File: src/rtl/cpu_out_bcd.sv
// rtl/cpu_out_bcd.sv - sequential double-dabble binary-to-BCD converter for the CPU out port
// One shift/add-3 iteration per cycle; a new conversion starts whenever the input differs from the last one converted.
module cpu_out_bcd #(
  parameter int DATA_WIDTH = 16,
  parameter int DIGITS     = 5
) (
  input  logic                    clk,
  input  logic                    rst,
  input  logic [DATA_WIDTH-1:0]   in,
  output logic [4*DIGITS-1:0]     bcd,
  output logic                    valid,
  output logic                    busy
);

  localparam int CNT_W = (DATA_WIDTH > 1) ? $clog2(DATA_WIDTH) : 1;
  localparam logic [CNT_W-1:0] LAST_CNT = CNT_W'(DATA_WIDTH - 1);

  typedef enum logic {IDLE, CONV} state_t;

  state_t                state_q, state_d;
  logic [DATA_WIDTH-1:0] last_q, last_d;
  logic [DATA_WIDTH-1:0] sh_q, sh_d;
  logic [4*DIGITS-1:0]   acc_q, acc_d;
  logic [CNT_W-1:0]      cnt_q, cnt_d;
  logic [4*DIGITS-1:0]   bcd_q, bcd_d;
  logic                  valid_q, valid_d;
  logic                  busy_q, busy_d;

  logic [4*DIGITS-1:0]   adj;
  logic [4*DIGITS-1:0]   acc_shift;
  logic [DATA_WIDTH-1:0] sh_shift;

  // Add-3 correction on every digit >= 5, then shift {acc, sh} left by one.
  always_comb begin
    adj = acc_q;
    for (int i = 0; i < DIGITS; i++) begin
      if (acc_q[4*i +: 4] >= 4'd5) begin
        adj[4*i +: 4] = acc_q[4*i +: 4] + 4'd3;
      end
    end
    {acc_shift, sh_shift} = {adj, sh_q} << 1;
  end

  always_comb begin
    state_d = state_q;
    last_d  = last_q;
    sh_d    = sh_q;
    acc_d   = acc_q;
    cnt_d   = cnt_q;
    bcd_d   = bcd_q;
    valid_d = 1'b0;
    busy_d  = busy_q;
    case (state_q)
      IDLE: begin
        busy_d = 1'b0;
        if (in != last_q) begin
          sh_d    = in;
          last_d  = in;
          acc_d   = '0;
          cnt_d   = '0;
          busy_d  = 1'b1;
          state_d = CONV;
        end
      end
      CONV: begin
        sh_d  = sh_shift;
        acc_d = acc_shift;
        if (cnt_q == LAST_CNT) begin
          bcd_d   = acc_shift;
          valid_d = 1'b1;
          busy_d  = 1'b0;
          state_d = IDLE;
        end else begin
          cnt_d = cnt_q + 1'b1;
        end
      end
      default: state_d = IDLE;
    endcase
  end

  always_ff @(posedge clk) begin
    if (rst) begin
      state_q <= IDLE;
      last_q  <= '0;
      sh_q    <= '0;
      acc_q   <= '0;
      cnt_q   <= '0;
      bcd_q   <= '0;
      valid_q <= 1'b0;
      busy_q  <= 1'b0;
    end else begin
      state_q <= state_d;
      last_q  <= last_d;
      sh_q    <= sh_d;
      acc_q   <= acc_d;
      cnt_q   <= cnt_d;
      bcd_q   <= bcd_d;
      valid_q <= valid_d;
      busy_q  <= busy_d;
    end
  end

  assign bcd   = bcd_q;
  assign valid = valid_q;
  assign busy  = busy_q;

endmodule

File: config.mk
export PLATFORM = asap7
export DESIGN_NAME = cpu_out_bcd
export DESIGN_NICKNAME = d
export VERILOG_FILES = /design/src/rtl/cpu_out_bcd.sv
export SDC_FILE = /design/constraint.sdc
export NUM_CORES = 1
export LEC_CHECK = 0
export BUFFER_PORTS_ARGS = -buffer_cell BUFx3_ASAP7_75t_R
export CORE_UTILIZATION = 65
export CORNER = WC
export CTS_CLUSTER_SIZE = 20
export DETAILED_ROUTE_END_ITERATION = 10
export HOLD_SLACK_MARGIN = 8.0
export PLACE_DENSITY = 0.87
export REMOVE_ABC_BUFFERS = 1
export SETUP_SLACK_MARGIN = 10.0
export SLEW_MARGIN = 20
export SYNTH_ARGS = -nofsm -noshare
export SYNTH_HDL_FRONTEND = slang
export SYNTH_SLANG_ARGS = --single-unit
File: constraint.sdc
# times in ps, capacitances in fF
create_clock -name clk -period 760 [get_ports clk]
set_input_delay 152 -clock clk [delete_from_list [all_inputs] [get_ports clk]]
set_output_delay 152 -clock clk [all_outputs]
set_load 0.5 [all_outputs]
* After elaboration in Yosys (flattened, before gate mapping) *
Cells that the tools add are included.

cells by class
  equality and inequality tests = 5
  $add $sub $neg = 6
  bitwise logic cells = 1
  reduce and logical (&&, ||, !) cells = 4
  magnitude comparators = 5
  mux-type cells = 18

operators with widths
  kind                                                               number
  case mux 20 bit (2 select lines)                                   1
  case mux 16 bit (2 select lines)                                   1
  2-to-1 mux 4 bit                                                   6
  greater-or-equal comparator 4 x 3 -> 1 bit, second input constant  5
  2-to-1 mux 20 bit                                                  1
  adder 4 x 2 -> 4 bit, second input constant                        4
  2-to-1 mux 16 bit                                                  1
  inequality test 16 bit                                             1
  case mux 4 bit (2 select lines)                                    1
  AND reduction 2 bit                                                3
  adder 4 x 1 -> 4 bit, second input constant                        1
  == test 4 bit, second input constant                               1
  2-to-1 mux 1 bit                                                   4
  inequality test 2 bit, second input constant                       2
  case mux 1 bit (2 select lines)                                    2
  adder 3 x 2 -> 3 bit, second input constant                        1
  2-to-1 mux 3 bit                                                   1
  inequality test 2 x 1 -> 1 bit, second input constant              1
  OR reduction 2 bit                                                 1
  inverter 1 bit                                                     1

word-level totals
  logic and storage cells = 47
  input port bits = 18
  output and inout port bits = 22
  bits in registers = 79

* Depth between registers and ports, before layout *
Gate-level depths: netlist (run 1).

  depth in word-level cells = 3
  mapped depth = 7
  gate-level depth less buffers = 5

* Worst setup path before layout (run 1) *
Ideal clock, no wire load.

  path kind = input-to-reg
  start = input port in[9]
  end = register last_q[10]
  buffers on the path = 2
  arrival = 494.9 ps
  required time = 732.7 ps
  library setup time = 27.3 ps
  stages = 7
  setup slack = 237.7 ps
  cells stage by stage = XNOR2x1 > OR4x1 > OR5x1 > OAI21x1 > BUFx3 > AO32x1 > BUFx3

between the ends
  word-level cells in the longest chain between the ends = 2

ends and longest elaborated chain
  what                                  RTL line  text
  start, declared                       9         input logic [DATA_WIDTH-1:0] in,
  inequality test 16 bit                56        if (in != last_q) begin
  AND reduction 2 bit (no source line)  -
  end signal, assigned                  93        last_q <= last_d;
  end, declared                         21        logic [DATA_WIDTH-1:0] last_q, last_d;

No other way between the ends.
A chain may end at the register's enable or synchronous reset.

* Worst setup path after layout (run 1) *
  start = register last_q[15]
  end = register cnt_q[2]

between the ends
  word-level cells in the longest chain between the ends = 3

ends and longest elaborated chain
  what                                    RTL line  text
  inequality test 16 bit                  56
  inequality test 2 bit (no source line)  -
  AND reduction 2 bit (no source line)    -
  end signal, assigned                    96        cnt_q <= cnt_d;
  end, declared                           24        logic [CNT_W-1:0] cnt_q, cnt_d;

No other way between the ends.

==> key figures, run 1 <==
Critical path
  – Reg2reg start: last_q[15]$_SDFFE_PP0P_
  – Crit. End Element: flop
  – WP data required: 836 ps
  – Reg2reg setup slack: 197 ps
  – R2R Path End: cnt_q[2]$_SDFFE_PP0P_
  – CP Launch Type: flop
  – R2r worst-path depth: 6
  – CP Class: reg2reg
  – Arrival @ worst endpoint: 640 ps
  – CP max FO: 21

Routing
  – Uppermost routed layer: M5
  – Wire length on M4: 93 um
  – Vias per cell: 7.14
  – Routed vias: 3960
  – Wire length per cell: 1.73 um
  – # DRC: 0
  – M3 routed WL: 486 um
  – Wl on M2: 359 um
  – Detailed Routing Iterations Pass 1: 4
  – Detail Route Antenna Nets: 0
  – Initial DRC count: 153
  – Post-Route WL: 961 um

STA
  – Setup TNS Final: 0 ps
  – Slew Limit Fails: 0
  – Worst slew margin relative to its limit: 28.9%
  – Final hold violation count: 0
  – Fin crit share: 74.1%
  – Final hold slack: 82.7 ps
  – RSZ-0062 raised after global routing: no
  – Fmax: 1780 MHz
  – Final Critical Period: 563 ps
  – Setup Skew: 11.3 ps
  – Final WS setup: 197 ps
  – # setup viols final: 0
  – Slew @ Worst Pin: 227 ps

Final layout
  – Layout Nets: 498
  – P&R area growth vs syn: 6.53%
  – Ant diodes: 0
  – Register Area: 23.1 sq um
  – Number of fill cells: 491
  – Area of the multi-input gates: 30.2 sq um
  – Fin util: 71.2%
  – Share of cells above drive strength 1: 32.2%

Pwr
  – Pwr dens: 2840 nW/um^2
  – Max VDD drop: 1060 uV
  – Total power: 183 uW
  – Cell leakage power: 836 nW

Min path
  – Worst hold path type: in2reg
  – Hold Path Origin: in[0]
  – Hold endpoint: sh_q[0]$_SDFFE_PP0P_
  – Hold Path Cell Cnt: 3

Global routing
  – Total GRT Usage: 8.87%
  – Largest net degree at the start of global routing: 53
  – Overflow left after global routing: 0
  – Vias in the first global route: 3623
  – First-pass GRT wire length: 1.62 mm

Synthesis
  – Yosys cell types: 27
  – Main area contributors after synthesis: DFFHQNx1, OAI22x1, INVx1
  – Leading post-synthesis cells by instance count: DFFHQNx1, INVx1, OAI22x1
  – Asr flop ratio synth: 0%
  – Largest area contributor in the netlist: DFFHQNx1
  – Syn. warnings: 1
  – Register area share after synthesis: 38.0%
  – Avg Cell Area, Syn: 0.129 sq um
  – Synth Cell Area: 60.7 sq um
  – #FFs+latches synth: 79
  – Ys flop type: DFFHQNx1
  – Top-count cell post-synth: DFFHQNx1
  – Area share of the largest cell type after synthesis: 38.0%
  – Cells after Synth: 472

Placement
  – Dpl hpwl: 657 um
  – # port buffers: 39
  – Placer Congestion: 0.517
  – Place WS: 125 ps

Floorplan
  – Die area: 136 sq um
  – Core area: 90.8 sq um
  – # IOs: 40
  – Initial Util: 66.8%
  – FP Rows: 35
  – Die X: 11.7 um
  – Vert. Die Dim: 11.7 um

Clock network
  – Clk Latency, worst-skew pair: 100 ps
  – Sink Count: 79
  – Setup Buffers After CTS: 0
  – Clk slew on worst S/H paths: 64 ps
  – CTS tree: done
  – Total CTS buffers: 9
  – CTS Buffer Depth: 2
  – CTS Root Cell: BUFx2
  – H-tree levels: 3
  – Post-CTS sizing: 0
  – Cts hold-fix bufs: 0

Outcome
  – Run status: finished, final reports clean

Run
  – # Max-Cap Violations: 0
==> worst max-delay path by stage <==
stage / cells after the start / end / from / slack (ps)
4_1_cts: 6 / cnt_q[2]$_SDFFE_PP0P_ / last_q[15]$_SDFFE_PP0P_ / 194
3_5_place_dp: 7 / cnt_q[2]$_SDFFE_PP0P_ / in[7] / 125
3_3_place_gp: 7 / cnt_q[2]$_SDFFE_PP0P_ / in[7] / 133
6_report: 6 / cnt_q[2]$_SDFFE_PP0P_ / last_q[15]$_SDFFE_PP0P_ / 197
2_1_floorplan: 3 / busy$_SDFFE_PP0P_ / state_q$_SDFF_PP0_ / 40
5_1_grt: 6 / cnt_q[2]$_SDFFE_PP0P_ / last_q[9]$_SDFFE_PP0P_ / 175
==> per-stage QoR <==
step | instance area [sq um] | cells
2_1_floorplan | 56.2 | 420
3_3_place_gp | 62.3 | 537
3_5_place_dp | 62.3 | 537
4_1_cts | 64.4 | 553
5_1_grt | 64.7 | 555
6_report | 64.7 | 555
==> cells in the final DEF (no fill, tap or decap), drive strengths merged, types with 20 or more instances in the layout <==
cell	Yosys	routed
OR2	23	23
OAI22	39	39
NAND2	20	20
AND2	26	26
AO21	20	20
AND3	30	30
XNOR2	20	20
INV	69	70
DFFHQN	79	79
BUF	52	63
==> critical path, cell delays in order, from the launching register on <==
cell      delay (ps)
DFFHQNx1         103
XNOR2x1           40
OR4x1             59
OR5x1             78
BUFx2             69
OAI21x1          112
AND4x1            75
==> state kept, by name, indices dropped and copies added (netlist names) <==
name	cells
cnt_q	4
last_q	16
state_q	1
acc_q	20
bcd	20
sh_q	16
busy	1
valid	1
==> layout make-up <==
class                           count  area share (%)
Inverter                           69            4.69
Clock buffer                       14            2.55
Clock inverter                      2           0.609
Sequential cell                    79            35.6
Multi-Input combinational cell    272            46.7
Timing Repair Buffer               49            6.67
Tap cell                           70            3.16
==> power by group <==
group | switching, mW | leakage, nW | internal [mW]
sequential | 0.00170 | 208 | 0.0989
clock | 0.0340 | 31.7 | 0.0316
combinational | 0.00815 | 596 | 0.00818
==> metal layers <==
layer / vias up / GRT usage, %
M3: 201 / 18.2
M6: 0 / 0
M7: - / 0
M2: 2133 / 19.8
M1: 1597 / -
M4: 29 / 2.36
M5: 0 / 2.75
==> cell families after synthesis <==
kind of cell	after synthesis	share of synthesized area, %
flops	79	38.0
xor+xnor	20	5.48
simple gates	126	18.5
compound gates	126	25.8
buf+inv	121	12.3
No activity file was read; power rests on OpenSTA's default activity.
==> run 2: changes to the inputs <==
CORE_UTILIZATION = 54   (was 65)
PLACE_DENSITY = 0.78   (was 0.87)
clock period = 462 ps   (was 760 ps; I/O delays follow)
==> key figures, run 2 (synthesis gave the netlist of run 1 again) <==
Global routing
  – Total GRT Usage: 8.01% (was 8.87%)
  – Vias in the first global route: 3812 (was 3623)
  – Largest net degree at the start of global routing: 53 (unchanged)
  – First-pass GRT wire length: 1.74 mm (was 1.62 mm)
  – Overflow left after global routing: 0 (unchanged)

Critical path
  – CP Class: reg2reg (unchanged)
  – Cells along the critical path: XNOR2x1, OR4x1, OR5x1, OR3x2, BUFx6f, AOI221x1 (was XNOR2x1, OR4x1, OR5x1, BUFx2, OAI21x1, AND4x1)
  – Arrival @ worst endpoint: 525 ps (was 640 ps)
  – Peak per-stage delay on the critical path: 99 ps (was 112 ps)
  – WP data required: 537 ps (was 836 ps)
  – Worst setup path end: cnt_q[0]$_SDFFE_PP0P_ (was cnt_q[2]$_SDFFE_PP0P_)
  – CP Launch Type: flop (unchanged)
  – Reg2reg setup slack: 12 ps (was 197 ps)
  – CP max stage cell: DFFHQNx1 (was OAI21x1)
  – Worst Setup SP: last_q[14]$_SDFFE_PP0P_ (was last_q[15]$_SDFFE_PP0P_)
  – R2R Path End: cnt_q[0]$_SDFFE_PP0P_ (was cnt_q[2]$_SDFFE_PP0P_)
  – Buffers & Inverters on Critical Path: 1 (unchanged)
  – R2r worst-path depth: 6 (unchanged)
  – Levels on crit path: 6 (unchanged)
  – Crit. End Element: flop (unchanged)
  – Crit path max-delay family: simple AND/OR/NAND/NOR gates (unchanged)
  – Reg2reg start: last_q[14]$_SDFFE_PP0P_ (was last_q[15]$_SDFFE_PP0P_)
  – CP max FO: 8 (was 21)

STA
  – Final Critical Period: 450 ps (was 563 ps)
  – Fin crit share: 97.4% (was 74.1%)
  – Slew Limit Fails: 0 (unchanged)
  – Fmax: 2220 MHz (was 1780 MHz)
  – Worst slew margin relative to its limit: 39.6% (was 28.9%)
  – RSZ-0062 raised after global routing: yes (was no)
  – # setup viols final: 0 (unchanged)
  – Final hold violation count: 0 (unchanged)
  – Final hold slack: 37.5 ps (was 82.7 ps)
  – Setup TNS Final: 0 ps (unchanged)
  – Setup Skew: 11.3 ps (about the same)
  – Slew @ Worst Pin: 193 ps (was 227 ps)

Routing
  – Detail Route Antenna Nets: 0 (unchanged)
  – Wire length per cell: 1.77 um (was 1.73 um)
  – Post-Route WL: 1.02 mm (was 961 um)
  – Vias per cell: 6.98 (was 7.14)
  – M3 routed WL: 528 um (was 486 um)
  – Wl on M2: 398 um (was 359 um)
  – Detailed Routing Iterations Pass 1: 3 (was 4)
  – Initial DRC count: 135 (was 153)
  – Routed vias: 4041 (was 3960)
  – Wire length on M4: 76 um (was 93 um)
  – # DRC: 0 (unchanged)

Placement
  – Dpl hpwl: 719 um (was 657 um)
  – # port buffers: 39 (unchanged)
  – Cell Area, Placed: 64.0 sq um (was 62.3 sq um)
  – Placer Congestion: 0.498 (was 0.517)

Final layout
  – P&R area growth vs syn: 10.2% (was 6.53%)
  – Fin util: 61.9% (was 71.2%)
  – Layout Nets: 516 (was 498)
  – Share of cells above drive strength 1: 34.8% (was 32.2%)
  – Commonest non-fill, non-tap cell in the layout: DFFHQNx1 (unchanged)
  – Ant diodes: 0 (unchanged)
  – Post-Layout Inst Area: 66.9 sq um (was 64.7 sq um)
  – Commonest cells after routing, fill and taps aside: DFFHQNx1, INVx1, BUFx3 (unchanged)

Run
  – # Max-Cap Violations: 0 (unchanged)

Clock network
  – CTS tree: done (unchanged)
  – Clk slew on worst S/H paths: 62 ps (was 64 ps)
  – CTS Buffer Depth: 2 (unchanged)
  – Total CTS buffers: 9 (unchanged)
  – CTS Root Cell: BUFx2 (unchanged)
  – Clk Latency, worst-skew pair: 102 ps (was 100 ps)
  – Sink Count: 79 (unchanged)
  – H-tree levels: 3 (unchanged)

Outcome
  – Run status: finished, final reports clean (unchanged)

Min path
  – Hold Path Cell Cnt: 3 (unchanged)
  – Worst hold path type: in2reg (unchanged)
  – Hold Path Origin: in[11] (was in[0])

Floorplan
  – Initial Util: 56.2% (was 66.8%)
  – FP Rows: 38 (was 35)
  – Core area: 108 sq um (was 90.8 sq um)
  – # IOs: 40 (unchanged)
  – Vert. Die Dim: 12.6 um (was 11.7 um)
  – Die X: 12.6 um (was 11.7 um)
  – Die area: 159 sq um (was 136 sq um)

Pwr
  – Max VDD drop: 2470 uV (was 1060 uV)
  – Cell leakage power: 892 nW (was 836 nW)
  – Pwr dens: 4670 nW/um^2 (was 2840 nW/um^2)
-- run 2: cell types whose count changed in the layout (fill, tap and decap cells not counted), moves of 2 or more --
cell    delta
BUFx6f     +6
BUFx5      +2
BUFx2      +7
BUFx10     +2
-- run 2: metrics by stage --
step                      cells  power, mW  setup WS (ps)
after global routing        579      0.321          -2.75
after CTS                   577      0.313           7.55
after global placement      557      0.200          -17.1
after detailed placement    557      0.201          -19.4
after floorplan             420      0.191           -258
final                       579      0.312           12.1
-- run 2: area by class of cell --
cell class | count | area, sq um
sequential | 79 | 23.1
timing repair buffer | 66 | 6.08
fill | 573 | 41.2
clock buffer | 14 | 1.91
clock inverter | 2 | 0.146
inverter | 69 | 3.03
multi-input combinational | 273 | 30.4
tap | 76 | 2.22
-- run 2: what timing repair did --
action,4_1_cts,5_1_grt
resized for setup,7,2
hold endpoints to repair,0,1
setup buffers,3,0
pin swaps,15,10
gates cloned,1,1
hold buffers,0,1
endpoints found under the setup margin,54,38
-- run 2: how the worst min path moves through the flow --
| stage | to | slack [ps] |
|---|---|---|
| floorplan | acc_q[10]$_SDFFE_PP0P_ | 85 |
| global placement | last_q[0]$_SDFFE_PP0P_ | 89 |
| detailed placement | last_q[0]$_SDFFE_PP0P_ | 92 |
| CTS | sh_q[0]$_SDFFE_PP0P_ | 14 |
| global route | last_q[11]$_SDFFE_PP0P_ | 28 |
| finish | last_q[11]$_SDFFE_PP0P_ | 37 |
-- run 2: layer usage --
layer	global-route usage [%]	share of wire [%]	vias up
M2	18.0	39	2180
M7	0	0	-
M3	16.2	52	198
M5	1.98	2.0	0
M4	2.91	7.4	26
M6	0	0	0
M1	-	-	1637
-- run 2: worst reg2reg max path: cells and delay by family (launching register included) --
kind            cells  stage delay, ps
compound gates      1              26
xor+xnor            1              40
buf+inv             1              43
flops               1              99
simple gates        3             219
-- run 2: where the power goes --
group	total [mW]	switching (mW)	internal, mW
Sequential	0.166	0.00280	0.163
Combinational	0.0287	0.0137	0.0143
Clock	0.118	0.0557	0.0623
Total	0.312	0.0722	0.239
